### config.mk
export PLATFORM = asap7
export DESIGN_NAME = wb_ddr3_arb
export DESIGN_NICKNAME = d
export VERILOG_FILES = /design/src/rtl/wb_ddr3_arb.sv
export SDC_FILE = /design/constraint.sdc
export NUM_CORES = 1
export LEC_CHECK = 0
export BUFFER_PORTS_ARGS = -buffer_cell BUFx4_ASAP7_75t_R
export CORE_AREA = 1 1 31.4 31.6
export CORNER = BC
export DETAILED_ROUTE_END_ITERATION = 8
export DIE_AREA = 0 0 32.4 32.6
export PLACE_DENSITY_LB_ADDON = 0.2
export SETUP_SLACK_MARGIN = 10.0
export SLEW_MARGIN = 20
export SYNTH_ARGS = -nofsm -noshare
export SYNTH_HDL_FRONTEND = slang
export SYNTH_SLANG_ARGS = --single-unit
### constraint.sdc
# times in ps, capacitances in fF
create_clock -name clk -period 326 [get_ports clk]
set_input_delay 32.6 -clock clk [delete_from_list [all_inputs] [get_ports clk]]
set_output_delay 32.6 -clock clk [all_outputs]
set_load 2 [all_outputs]
### src/rtl/wb_ddr3_arb.sv
// Two-master Wishbone arbiter in front of the 128-bit DDR3 slave port.
// Round-robin or fixed-priority grant, per-grant hold limit, calibration gate
// and a stuck-transfer watchdog that returns err to the owning master.
module wb_ddr3_arb #(
    parameter int unsigned MAX_HOLD    = 4,
    parameter int unsigned TIMEOUT_CYC = 1023,
    parameter int unsigned PRIO_M0     = 0
) (
    input  logic         clk,
    input  logic         rst,
    input  logic         init_cpl,

    input  logic         m0_cyc_i,
    input  logic         m0_stb_i,
    input  logic         m0_we_i,
    input  logic [31:0]  m0_adr_i,
    input  logic [15:0]  m0_sel_i,
    input  logic [127:0] m0_dat_i,
    output logic [127:0] m0_dat_o,
    output logic         m0_ack_o,
    output logic         m0_err_o,

    input  logic         m1_cyc_i,
    input  logic         m1_stb_i,
    input  logic         m1_we_i,
    input  logic [31:0]  m1_adr_i,
    input  logic [15:0]  m1_sel_i,
    input  logic [127:0] m1_dat_i,
    output logic [127:0] m1_dat_o,
    output logic         m1_ack_o,
    output logic         m1_err_o,

    output logic         s_cyc_o,
    output logic         s_stb_o,
    output logic         s_we_o,
    output logic [31:0]  s_adr_o,
    output logic [15:0]  s_sel_o,
    output logic [127:0] s_dat_o,
    input  logic [127:0] s_dat_i,
    input  logic         s_ack_i,

    output logic [1:0]   grant_o,
    output logic [7:0]   timeout_cnt_o
);

    typedef enum logic [1:0] {StIdle, StBusy, StErr} state_e;

    state_e      state_q, state_d;
    logic        owner_q, owner_d;
    logic        last_owner_q, last_owner_d;
    logic [31:0] hold_cnt_q, hold_cnt_d;
    logic [31:0] wd_cnt_q, wd_cnt_d;
    logic [7:0]  timeout_cnt_q, timeout_cnt_d;

    logic busy, in_err, req0, req1, fwd_ack;
    logic own_cyc, own_stb, own_we;
    logic [31:0]  own_adr;
    logic [15:0]  own_sel;
    logic [127:0] own_dat;

    assign busy   = (state_q == StBusy);
    assign in_err = (state_q == StErr);
    assign req0   = m0_cyc_i & m0_stb_i;
    assign req1   = m1_cyc_i & m1_stb_i;

    // Select the current owner's bus signals
    always_comb begin
        own_cyc = owner_q ? m1_cyc_i : m0_cyc_i;
        own_stb = owner_q ? m1_stb_i : m0_stb_i;
        own_we  = owner_q ? m1_we_i  : m0_we_i;
        own_adr = owner_q ? m1_adr_i : m0_adr_i;
        own_sel = owner_q ? m1_sel_i : m0_sel_i;
        own_dat = owner_q ? m1_dat_i : m0_dat_i;
    end

    // Slave-side outputs are live only while a master holds the grant
    always_comb begin
        s_cyc_o = busy & own_cyc;
        s_stb_o = busy & own_stb;
        s_we_o  = busy & own_we;
        s_adr_o = busy ? own_adr : '0;
        s_sel_o = busy ? own_sel : '0;
        s_dat_o = busy ? own_dat : '0;
    end

    // Acks reach only the owner; late acks outside BUSY or after calibration loss are dropped
    assign fwd_ack = busy & s_ack_i & init_cpl;

    // Master-side completion, error and read-data routing
    always_comb begin
        m0_ack_o = fwd_ack & ~owner_q;
        m1_ack_o = fwd_ack & owner_q;
        m0_err_o = in_err & ~owner_q;
        m1_err_o = in_err & owner_q;
        m0_dat_o = (busy & (~owner_q | s_ack_i)) ? s_dat_i : '0;
        m1_dat_o = (busy & (owner_q | s_ack_i))  ? s_dat_i : '0;
        grant_o  = (busy | in_err) ? (owner_q ? 2'b10 : 2'b01) : 2'b00;
        timeout_cnt_o = timeout_cnt_q;
    end

    // Arbitration, hold limit and watchdog next-state
    always_comb begin
        state_d       = state_q;
        owner_d       = owner_q;
        last_owner_d  = last_owner_q;
        hold_cnt_d    = hold_cnt_q;
        wd_cnt_d      = wd_cnt_q;
        timeout_cnt_d = timeout_cnt_q;
        unique case (state_q)
            StIdle: begin
                if (init_cpl && (req0 || req1)) begin
                    if (req0 && req1) begin
                        owner_d = (PRIO_M0 != 0) ? 1'b0 : ~last_owner_q;
                    end else begin
                        owner_d = req1;
                    end
                    hold_cnt_d = '0;
                    wd_cnt_d   = '0;
                    state_d    = StBusy;
                end
            end
            StBusy: begin
                if (!init_cpl || !own_cyc) begin
                    state_d      = StIdle;
                    last_owner_d = owner_q;
                end else if (s_ack_i) begin
                    hold_cnt_d = hold_cnt_q + 32'd1;
                    wd_cnt_d   = '0;
                    if (MAX_HOLD != 0 && (hold_cnt_q + 32'd1) == MAX_HOLD) begin
                        state_d      = StIdle;
                        last_owner_d = owner_q;
                    end
                end else if (own_stb) begin
                    if (TIMEOUT_CYC != 0 && wd_cnt_q == TIMEOUT_CYC - 32'd1) begin
                        state_d = StErr;
                    end else begin
                        wd_cnt_d = wd_cnt_q + 32'd1;
                    end
                end
            end
            StErr: begin
                if (timeout_cnt_q != 8'hFF) begin
                    timeout_cnt_d = timeout_cnt_q + 8'd1;
                end
                last_owner_d = owner_q;
                state_d      = StIdle;
            end
            default: state_d = StIdle;
        endcase
    end

    // State registers; last_owner resets to m1 so m0 wins the first tie
    always_ff @(posedge clk or posedge rst) begin
        if (rst) begin
            state_q       <= StIdle;
            owner_q       <= 1'b0;
            last_owner_q  <= 1'b1;
            hold_cnt_q    <= '0;
            wd_cnt_q      <= '0;
            timeout_cnt_q <= '0;
        end else begin
            state_q       <= state_d;
            owner_q       <= owner_d;
            last_owner_q  <= last_owner_d;
            hold_cnt_q    <= hold_cnt_d;
            wd_cnt_q      <= wd_cnt_d;
            timeout_cnt_q <= timeout_cnt_d;
        end
    end

endmodule

---- Word level (Yosys, flattened, before mapping) ----
Cells that the tools add are included.
storage, ports and cells
  bits of input ports ..................... 490
  logic and storage cells ................. 91
  register bits after elaboration ......... 76
operators by class
  reduce and logical (&&, ||, !) cells .... 15
  muxes and demuxes ....................... 34
  equality and inequality tests ........... 15
  $add $sub $neg .......................... 3
  bitwise operators ....................... 18
operator list
  kind                   number
  $mux 128               4
  $mux 32                9
  $pmux 32 s2            2
  $add 32x1->32 const B  2
  $eq 32x10->1 const B   1
  $eq 32x3->1 const B    1
  $mux 16                2
  $mux 2                 8
  $and 1x1->1            13
  $ne 4x2->1 const B     3
  $add 8x1->8 const B    1
  $ne 8x8->1 const B     1
  $reduce_and 4->1       2
  $mux 1                 7
  $ne 2x2->1 const B     3
  $ne 3x2->1 const B     2
  $reduce_and 5->1       1
  $pmux 2 s2             1
  $reduce_and 2->1       2
  $reduce_bool 2->1      2
  $ne 3x1->1 const B     1
  $ne 3x3->1 const B     1
  $or 1x1->1             3
  $reduce_and 3->1       1
  other kinds (8)        12

---- Depth between registers and ports, before layout ----
Gate-level depths: netlist of run 1.
  depth in word-level cells ............... 6
  depth in mapped cells ................... 11
  depth with buffers taken out ............ 8

---- Worst setup path before layout of run 1 ----
No wires, ideal clock.
  kind .................................... register -> register
  start ................................... register hold_cnt_q[1]
  end ..................................... register last_owner_q
  path buffers ............................ 2
  slack ................................... 10.2 ps
  data arrival time ....................... 300.3 ps
  required time ........................... 310.5 ps
  clock period less this slack ............ 315.8 ps
  stages on the path, launching flop included .. 11
  setup time .............................. 15.5 ps
  cell sequence ........................... DFFASRHQNx1 -> OR5x1 -> BUFx3 -> OR4x2 -> BUFx3 -> OR5x1 -> XNOR2x2 -> AND5x1 -> AND4x2 -> AOI221x1 -> AOI211x1
between the ends
  word-level cells in the longest chain between the ends .. 4
ends and longest elaborated chain
  element                     RTL line  source
  start, declared             51        logic [31:0] hold_cnt_q, hold_cnt_d;
  start signal, assigned      165       hold_cnt_q <= hold_cnt_d;
  $add 32x1->32               129       if (MAX_HOLD != 0 && (hold_cnt_q + 32'd1) == MAX_HOLD) begin
  $eq 32x3->1                 129
  $ne 3x1->1 (no line)        n/a
  $reduce_and 3->1 (no line)  n/a
  end signal, assigned        164       last_owner_q <= last_owner_d;
  end, declared               50        logic last_owner_q, last_owner_d;
No other way between the ends.
A chain may end at the register's enable or synchronous reset.

---- Worst setup path in the final report of run 1 ----
  start ................................... register owner_q
  end ..................................... output m1_dat_o[85]
between the ends
  word-level cells in the longest chain between the ends .. 3
ends and longest elaborated chain
  element                 RTL line  source
  start, declared         49        logic owner_q, owner_d;
  start signal, assigned  163       owner_q <= owner_d;
  $or 1x1->1              96        m1_dat_o = (busy & (owner_q | s_ack_i)) ? s_dat_i : '0;
  $and 1x1->1             96
  $mux 128                96
  end, declared           29        output logic [127:0] m1_dat_o,
No other way between the ends.

==> impl_metrics.yaml, run 1 <==
cells_and_area:
  final_core_utilization_pct: 27.4
  register_area_um2: 28.8
  finalInstanceArea_um2: 254
  fill_cells: 4474
  multiInputGateArea_um2: 106
  antennaDiodeCount: 0
  drive_gt1_share_pct: 75.1
  area_growth_pct: 76.9
  nets: 2804
global_route:
  grt_start_max_net_pins: 98
  use_m3_pct: 18.0
  grt_pass1_vias: 16000
  grt-ovfl-total: 0
  use_m4_pct: 10.3
  gr-usage-m2_pct: 27.0
  grt_util_all_layers_pct: 12.6
  grt_pass1_wl_um: 14600
  busiest_layer: "M2"
power_and_ir_drop:
  ir_worst_vdd_uv: 2770
  power.density_mw_per_mm2: 8320
  p_leak_nw: 189
sta:
  final_hold_viol_count: 0
  rsz0062_at_grt: "true"
  setup-violations-final: 0
  slew_violations: 0
  period_needed_ps: 321
  fin_skew_ps: 2.97
  slew_headroom_pct: 50.0
  setup_ws_ps: 5.17
  tightest_slew_ps: 160
  timing.final.crit_share_pct: 98.4
  fmax_mhz: 3120
cts:
  cts_buffers: 9
  cts.clk_slew.worst_paths_ps: 12
  cts-root-buf: "BUFx8"
  clockBufferDepth: 2
  cts_tree: "done"
  insertion_delay_ps: 41
  htreeDepth: 3
  cts.sinks: 76
  ctsHoldBuffers: 0
synth:
  async_flop_share_pct: 100
  yosys_warnings: 1
  synthFlopType: "DFFASRHQNx1"
  synth.cell_area_um2: 143
  avgSynthCellArea_um2: 0.106
  synthCells: 1346
  synth.ff_latch_count: 76
  yosysSeqAreaShare_pct: 20.1
  synth_cell_type_count: 35
floorplan:
  start_util_pct: 15.5
  die_y_um: 32.6
  coreArea_um2: 926
  io_pins: 939
  die_area_mm2: 0.00106
  rows: 113
  die_w_um: 32.4
flow_run:
  drv_cap: 0
placement:
  io_buffers: 938
  pre_cts_ws_ps: 23.8
  dpl.hpwl_um: 10300
  dpl_cell_area_um2: 247
  globalplace.congestion: 0.695
critical_path:
  cp-endpoint: "m1_dat_o[85]"
  critical_path_required_ps: 293
  r2r_cells: 9
  r2r-start: "hold_cnt_q[4]$_DFFE_PP0P_"
  worstSetupPathType: "reg -> out"
  cp.arrival_ps: 288
  cp-end-kind: "output port"
  r2r_slack_ps: 19
  regToRegEndpoint: "last_owner_q$_DFFE_PP1P_"
  crit_start: "owner_q$_DFFE_PP0P_"
  start_kind: "register"
  critPathMaxFanout: 78
drt:
  route.m3.wl_um: 3950
  drc_errors: 0
  wl_m2_um: 4410
  wire_per_inst_um: 4.51
  routed_wl_um: 11700
  vias: 17600
  drt-pass1-iter-count: 5
  ant_nets: 0
  first_iter_violations: 293
  via_per_inst: 6.78
  dr_wl_m4_um: 1970
worst_hold_path:
  hold_path_class: "in -> async"
outcome:
  status: "finished, final reports clean"
## final cells by class
cell class	count	area share (%)
clock inverters	1	0.0345
clock buffers	13	0.840
inverters	50	0.886
well taps	283	3.25
multi-input cells	1108	41.8
tie cells	76	1.31
flip-flops and latches	76	11.4
repair buffers	993	40.5
## state kept, by name, indices dropped and copies added, names as in the netlist
name	flops
last_owner_q	1
owner_q	1
state_q	2
timeout_cnt_o	8
wd_cnt_q	32
hold_cnt_q	32
## how the worst min path moves through the flow
stage / from / endpoint / cells after the start
5_1_grt: rst / hold_cnt_q[3]$_DFFE_PP0P_ / 2
4_1_cts: m1_cyc_i / owner_q$_DFFE_PP0P_ / 3
3_3_place_gp: hold_cnt_q[14]$_DFFE_PP0P_ / hold_cnt_q[14]$_DFFE_PP0P_ / 1
6_report: rst / hold_cnt_q[4]$_DFFE_PP0P_ / 2
2_1_floorplan: hold_cnt_q[24]$_DFFE_PP0P_ / hold_cnt_q[24]$_DFFE_PP0P_ / 1
3_5_place_dp: hold_cnt_q[14]$_DFFE_PP0P_ / hold_cnt_q[14]$_DFFE_PP0P_ / 1
## per-stage QoR
stage	TNS (ps)	hold WS (ps)	total power, mW	instances
global placement	0	41.6	1.78	2569
global route	-140	19.9	2.19	2600
finish	0	16.8	2.11	2600
floorplan	0	39.4	1.09	1421
detailed placement	0	42.3	1.77	2569
CTS	0	19.6	2.09	2590
## logic make-up after synthesis
| family | Yosys count | share of synthesized area [%] |
|---|---|---|
| other | 1 | 0.0305 |
| buffers and inverters | 161 | 7.29 |
| and+or+nand+nor | 786 | 49.2 |
| xor gates and xnor gates | 38 | 4.25 |
| AOI/OAI and AO/OA | 284 | 19.1 |
| DFF | 76 | 20.1 |
## placed cells by master, fill, tap and decap left out, types with 7 or more instances in the layout
master and instances:
BUFx4 939, AND2x2 610, AO21x1 204, DFFASRHQNx1 76
TIEHIx1 76, INVx1 47, BUFx3 38, XNOR2x2 35
AND3x1 32, AND2x4 31, OA21x2 26, OAI21x1 20
OR3x1 16, AND4x1 15, NOR2x1 14, OR4x1 14
AOI21x1 13, BUFx8 12, NAND2x1 11, OR2x2 9
OAI22x1 8, AND5x1 7
## synth_stat cells (5+ instances only)
master | n | area [um2]
NAND2x1 | 11 | 0.962
NOR2x1 | 15 | 1.31
OR2x2 | 9 | 0.787
XNOR2x2 | 35 | 5.61
OR5x1 | 6 | 0.700
OA21x2 | 26 | 2.65
AND4x1 | 15 | 1.53
AND5x1 | 7 | 0.816
OAI22x1 | 8 | 1.17
OR4x2 | 5 | 0.583
OR4x1 | 14 | 1.43
INVx1 | 50 | 2.19
DFFASRHQNx1 | 76 | 28.8
NOR3x1 | 6 | 0.962
AOI21x1 | 13 | 1.52
AND3x1 | 32 | 2.80
AND2x2 | 641 | 56.1
OR3x1 | 16 | 1.40
OAI21x1 | 20 | 2.33
AO21x1 | 205 | 17.9
BUFx2 | 107 | 7.80
## layer usage
layer  up-vias  part of all wire [%]
M7           -                     0
M6           6                  0.70
M5          20                    11
M4         647                    17
M3        1567                    34
M2        9161                    38
M1        6218                     -
## report_power, final
group	switching, mW	internal, mW	leakage, nW	total, mW
Clock	0.128	0.169	1.90	0.297
Sequential	0.0326	0.246	7.68	0.279
Combinational	0.670	0.865	179	1.53
## critical path, stage by stage, from the launching register on
cell         delay (ps)
DFFASRHQNx1          43
BUFx3                17
INVx3                 7
BUFx6f               16
OA21x2               29
BUFx12f              16
AND2x4               40
BUFx4                20
## repair_timing
action | 4_1_cts | 5_1_grt
setup buffers | 6 | 5
pin swaps | 1 | 7
resized for setup | 12 | 37
endpoints found under the setup margin | 197 | 313
gates cloned | 1 | 4
Note: power is estimated with default switching activity, not from simulation.
==> run 2: changes to the inputs <==
Settings changed: CORE_AREA 1 1 31.4 31.6 to 1 1 31.5 31.7, DIE_AREA 0 0 32.4 32.6 to 0 0 32.5 32.7.
Clock period 326 ps to 370 ps, I/O delays scaled along.
==> impl_metrics.yaml, run 2 (synthesized netlist as in run 1, its figures left out) <==
critical_path:
  r2r_cells: 8
  regToRegEndpoint: "last_owner_q$_DFFE_PP1P_"
  cp_common_cell: "AND2x2"
  critPathMaxFanout: 76
  worstSetupPathType: "reg -> out"
  slowest_delay_ps: 55
  cp-end-kind: "output port"
  crit_slowest_cell: "DFFASRHQNx1"
  critical_path_required_ps: 333
  start_kind: "register"
  path_cells: "BUFx3 -> BUFx6f -> AND2x2 -> AO21x1 -> AND2x2 -> BUFx4"
  r2r_slack_ps: 38
  r2r-start: "hold_cnt_q[1]$_DFFE_PP0P_"
  cp.arrival_ps: 311
sta:
  period_needed_ps: 348
  fmax_mhz: 2870
  rsz0062_at_grt: "true"
  final_hold_viol_count: 0
  setup-violations-final: 0
  tns_ps: 0
  fin_skew_ps: 3.11
  hold_ws_ps: 21.7
  timing.final.crit_share_pct: 94.2
  tightest_slew_ps: 184
  slew_violations: 0
  slew_headroom_pct: 42.4
cells_and_area:
  finalInstanceArea_um2: 248
  register_area_um2: 28.8
  multiInputGateArea_um2: 104
  antennaDiodeCount: 0
  layout_common_cells: "BUFx4 (938), AND2x2 (639), AO21x1 (205), DFFASRHQNx1 (76), TIEHIx1 (76)"
  nets: 2781
  final_common_cell: "BUFx4"
  drive_gt1_share_pct: 74.8
  area_growth_pct: 73.3
  fill_cells: 4507
placement:
  globalplace.congestion: 0.710
  dpl_cell_area_um2: 245
  dpl.hpwl_um: 10000
  io_buffers: 938
cts:
  insertion_delay_ps: 44
  cts_tree: "done"
  cts_buffers: 9
  cts-root-buf: "BUFx8"
  cts.sinks: 76
  clockBufferDepth: 2
  cts.clk_slew.worst_paths_ps: 14
  htreeDepth: 3
  ctsHoldBuffers: 0
worst_hold_path:
  hold_path_class: "in -> reg"
  holdPathStages: 3
  worstHoldEndpoint: "owner_q$_DFFE_PP0P_"
  holdCritStartpoint: "m1_cyc_i"
drt:
  dr_wl_m4_um: 2100
  wl_m2_um: 4030
  route.m3.wl_um: 3830
  drt-pass1-iter-count: 4
  ant_nets: 0
  via_per_inst: 6.83
  vias: 17600
  first_iter_violations: 288
  wire_per_inst_um: 4.36
  drc_errors: 0
  routed_wl_um: 11300
global_route:
  grt_start_max_net_pins: 79
  grt_pass1_wl_um: 14300
  grt_util_all_layers_pct: 12.1
  grt-ovfl-total: 0
  grt_pass1_vias: 16000
floorplan:
  rows: 113
  io_pins: 939
  coreArea_um2: 929
  die_area_mm2: 0.00106
  die_y_um: 32.7
  start_util_pct: 15.4
  die_w_um: 32.5
outcome:
  status: "finished, final reports clean"
power_and_ir_drop:
  p_leak_nw: 181
  power.density_mw_per_mm2: 7300
  ir_worst_vdd_uv: 2060
flow_run:
  drv_cap: 0
## run 2: per-stage QoR
stage	cells	setup slack [ps]	power [mW]	utilization, %
6_report	2579	21.5	1.81	26.7
5_1_grt	2579	7.68	1.88	26.7
4_1_cts	2577	37.8	1.82	26.7
3_5_place_dp	2561	41.8	1.53	26.4
3_3_place_gp	2561	41.0	1.53	26.4
2_1_floorplan	1421	54.2	0.960	-
## run 2: per-layer routing
layer | part of all wire (%) | vias up | GRT usage [%]
M1 | - | 6174 | -
M2 | 36 | 9135 | 24.3
M3 | 34 | 1647 | 17.6
M4 | 19 | 658 | 11.7
M5 | 11 | 6 | 7.84
M6 | 0.12 | 4 | 0.144
M7 | 0 | - | 0
## run 2: final cells by class
class,instances,share of cell area (%)
clock buffer,11,0.822
inverter,50,0.910
sequential,76,11.6
clock inverter,5,0.194
tie,76,1.34
timing repair inverter,1,0.0235
tap,283,3.32
timing repair buffer,969,39.8
multi-input combinational,1108,41.9
## run 2: power breakdown
group          internal, mW  leakage (nW)  total, mW  switching [mW]
logic                 0.730           171       1.28           0.546
clock network         0.156          2.20      0.287           0.131
registers             0.217          7.68      0.251          0.0346
## run 2: worst max-delay path: cells and delay by family, from the launching register on
| kind | cells | cell delay (ps) |
|---|---|---|
| buffers and inverters | 3 | 80 |
| and+or+nand+nor | 2 | 59 |
| DFF | 1 | 55 |
| AOI/OAI and AO/OA | 1 | 25 |
## run 2: repair_timing
| action | CTS | global route |
|---|---|---|
| hold endpoints to repair | 0 | 0 |
| setup buffers | 0 | 1 |
| endpoints found under the setup margin | 0 | 63 |
| resized for setup | 0 | 6 |
## run 2: worst max-delay path by stage
stage                              start                       end  slack (ps)
2_1_floorplan  hold_cnt_q[1]$_DFFE_PP0P_  last_owner_q$_DFFE_PP1P_          54
3_3_place_gp   hold_cnt_q[1]$_DFFE_PP0P_  last_owner_q$_DFFE_PP1P_          41
3_5_place_dp   hold_cnt_q[1]$_DFFE_PP0P_  last_owner_q$_DFFE_PP1P_          42
4_1_cts        hold_cnt_q[1]$_DFFE_PP0P_  last_owner_q$_DFFE_PP1P_          38
5_1_grt              owner_q$_DFFE_PP0P_               s_dat_o[60]           8
6_report             owner_q$_DFFE_PP0P_               s_dat_o[60]          22
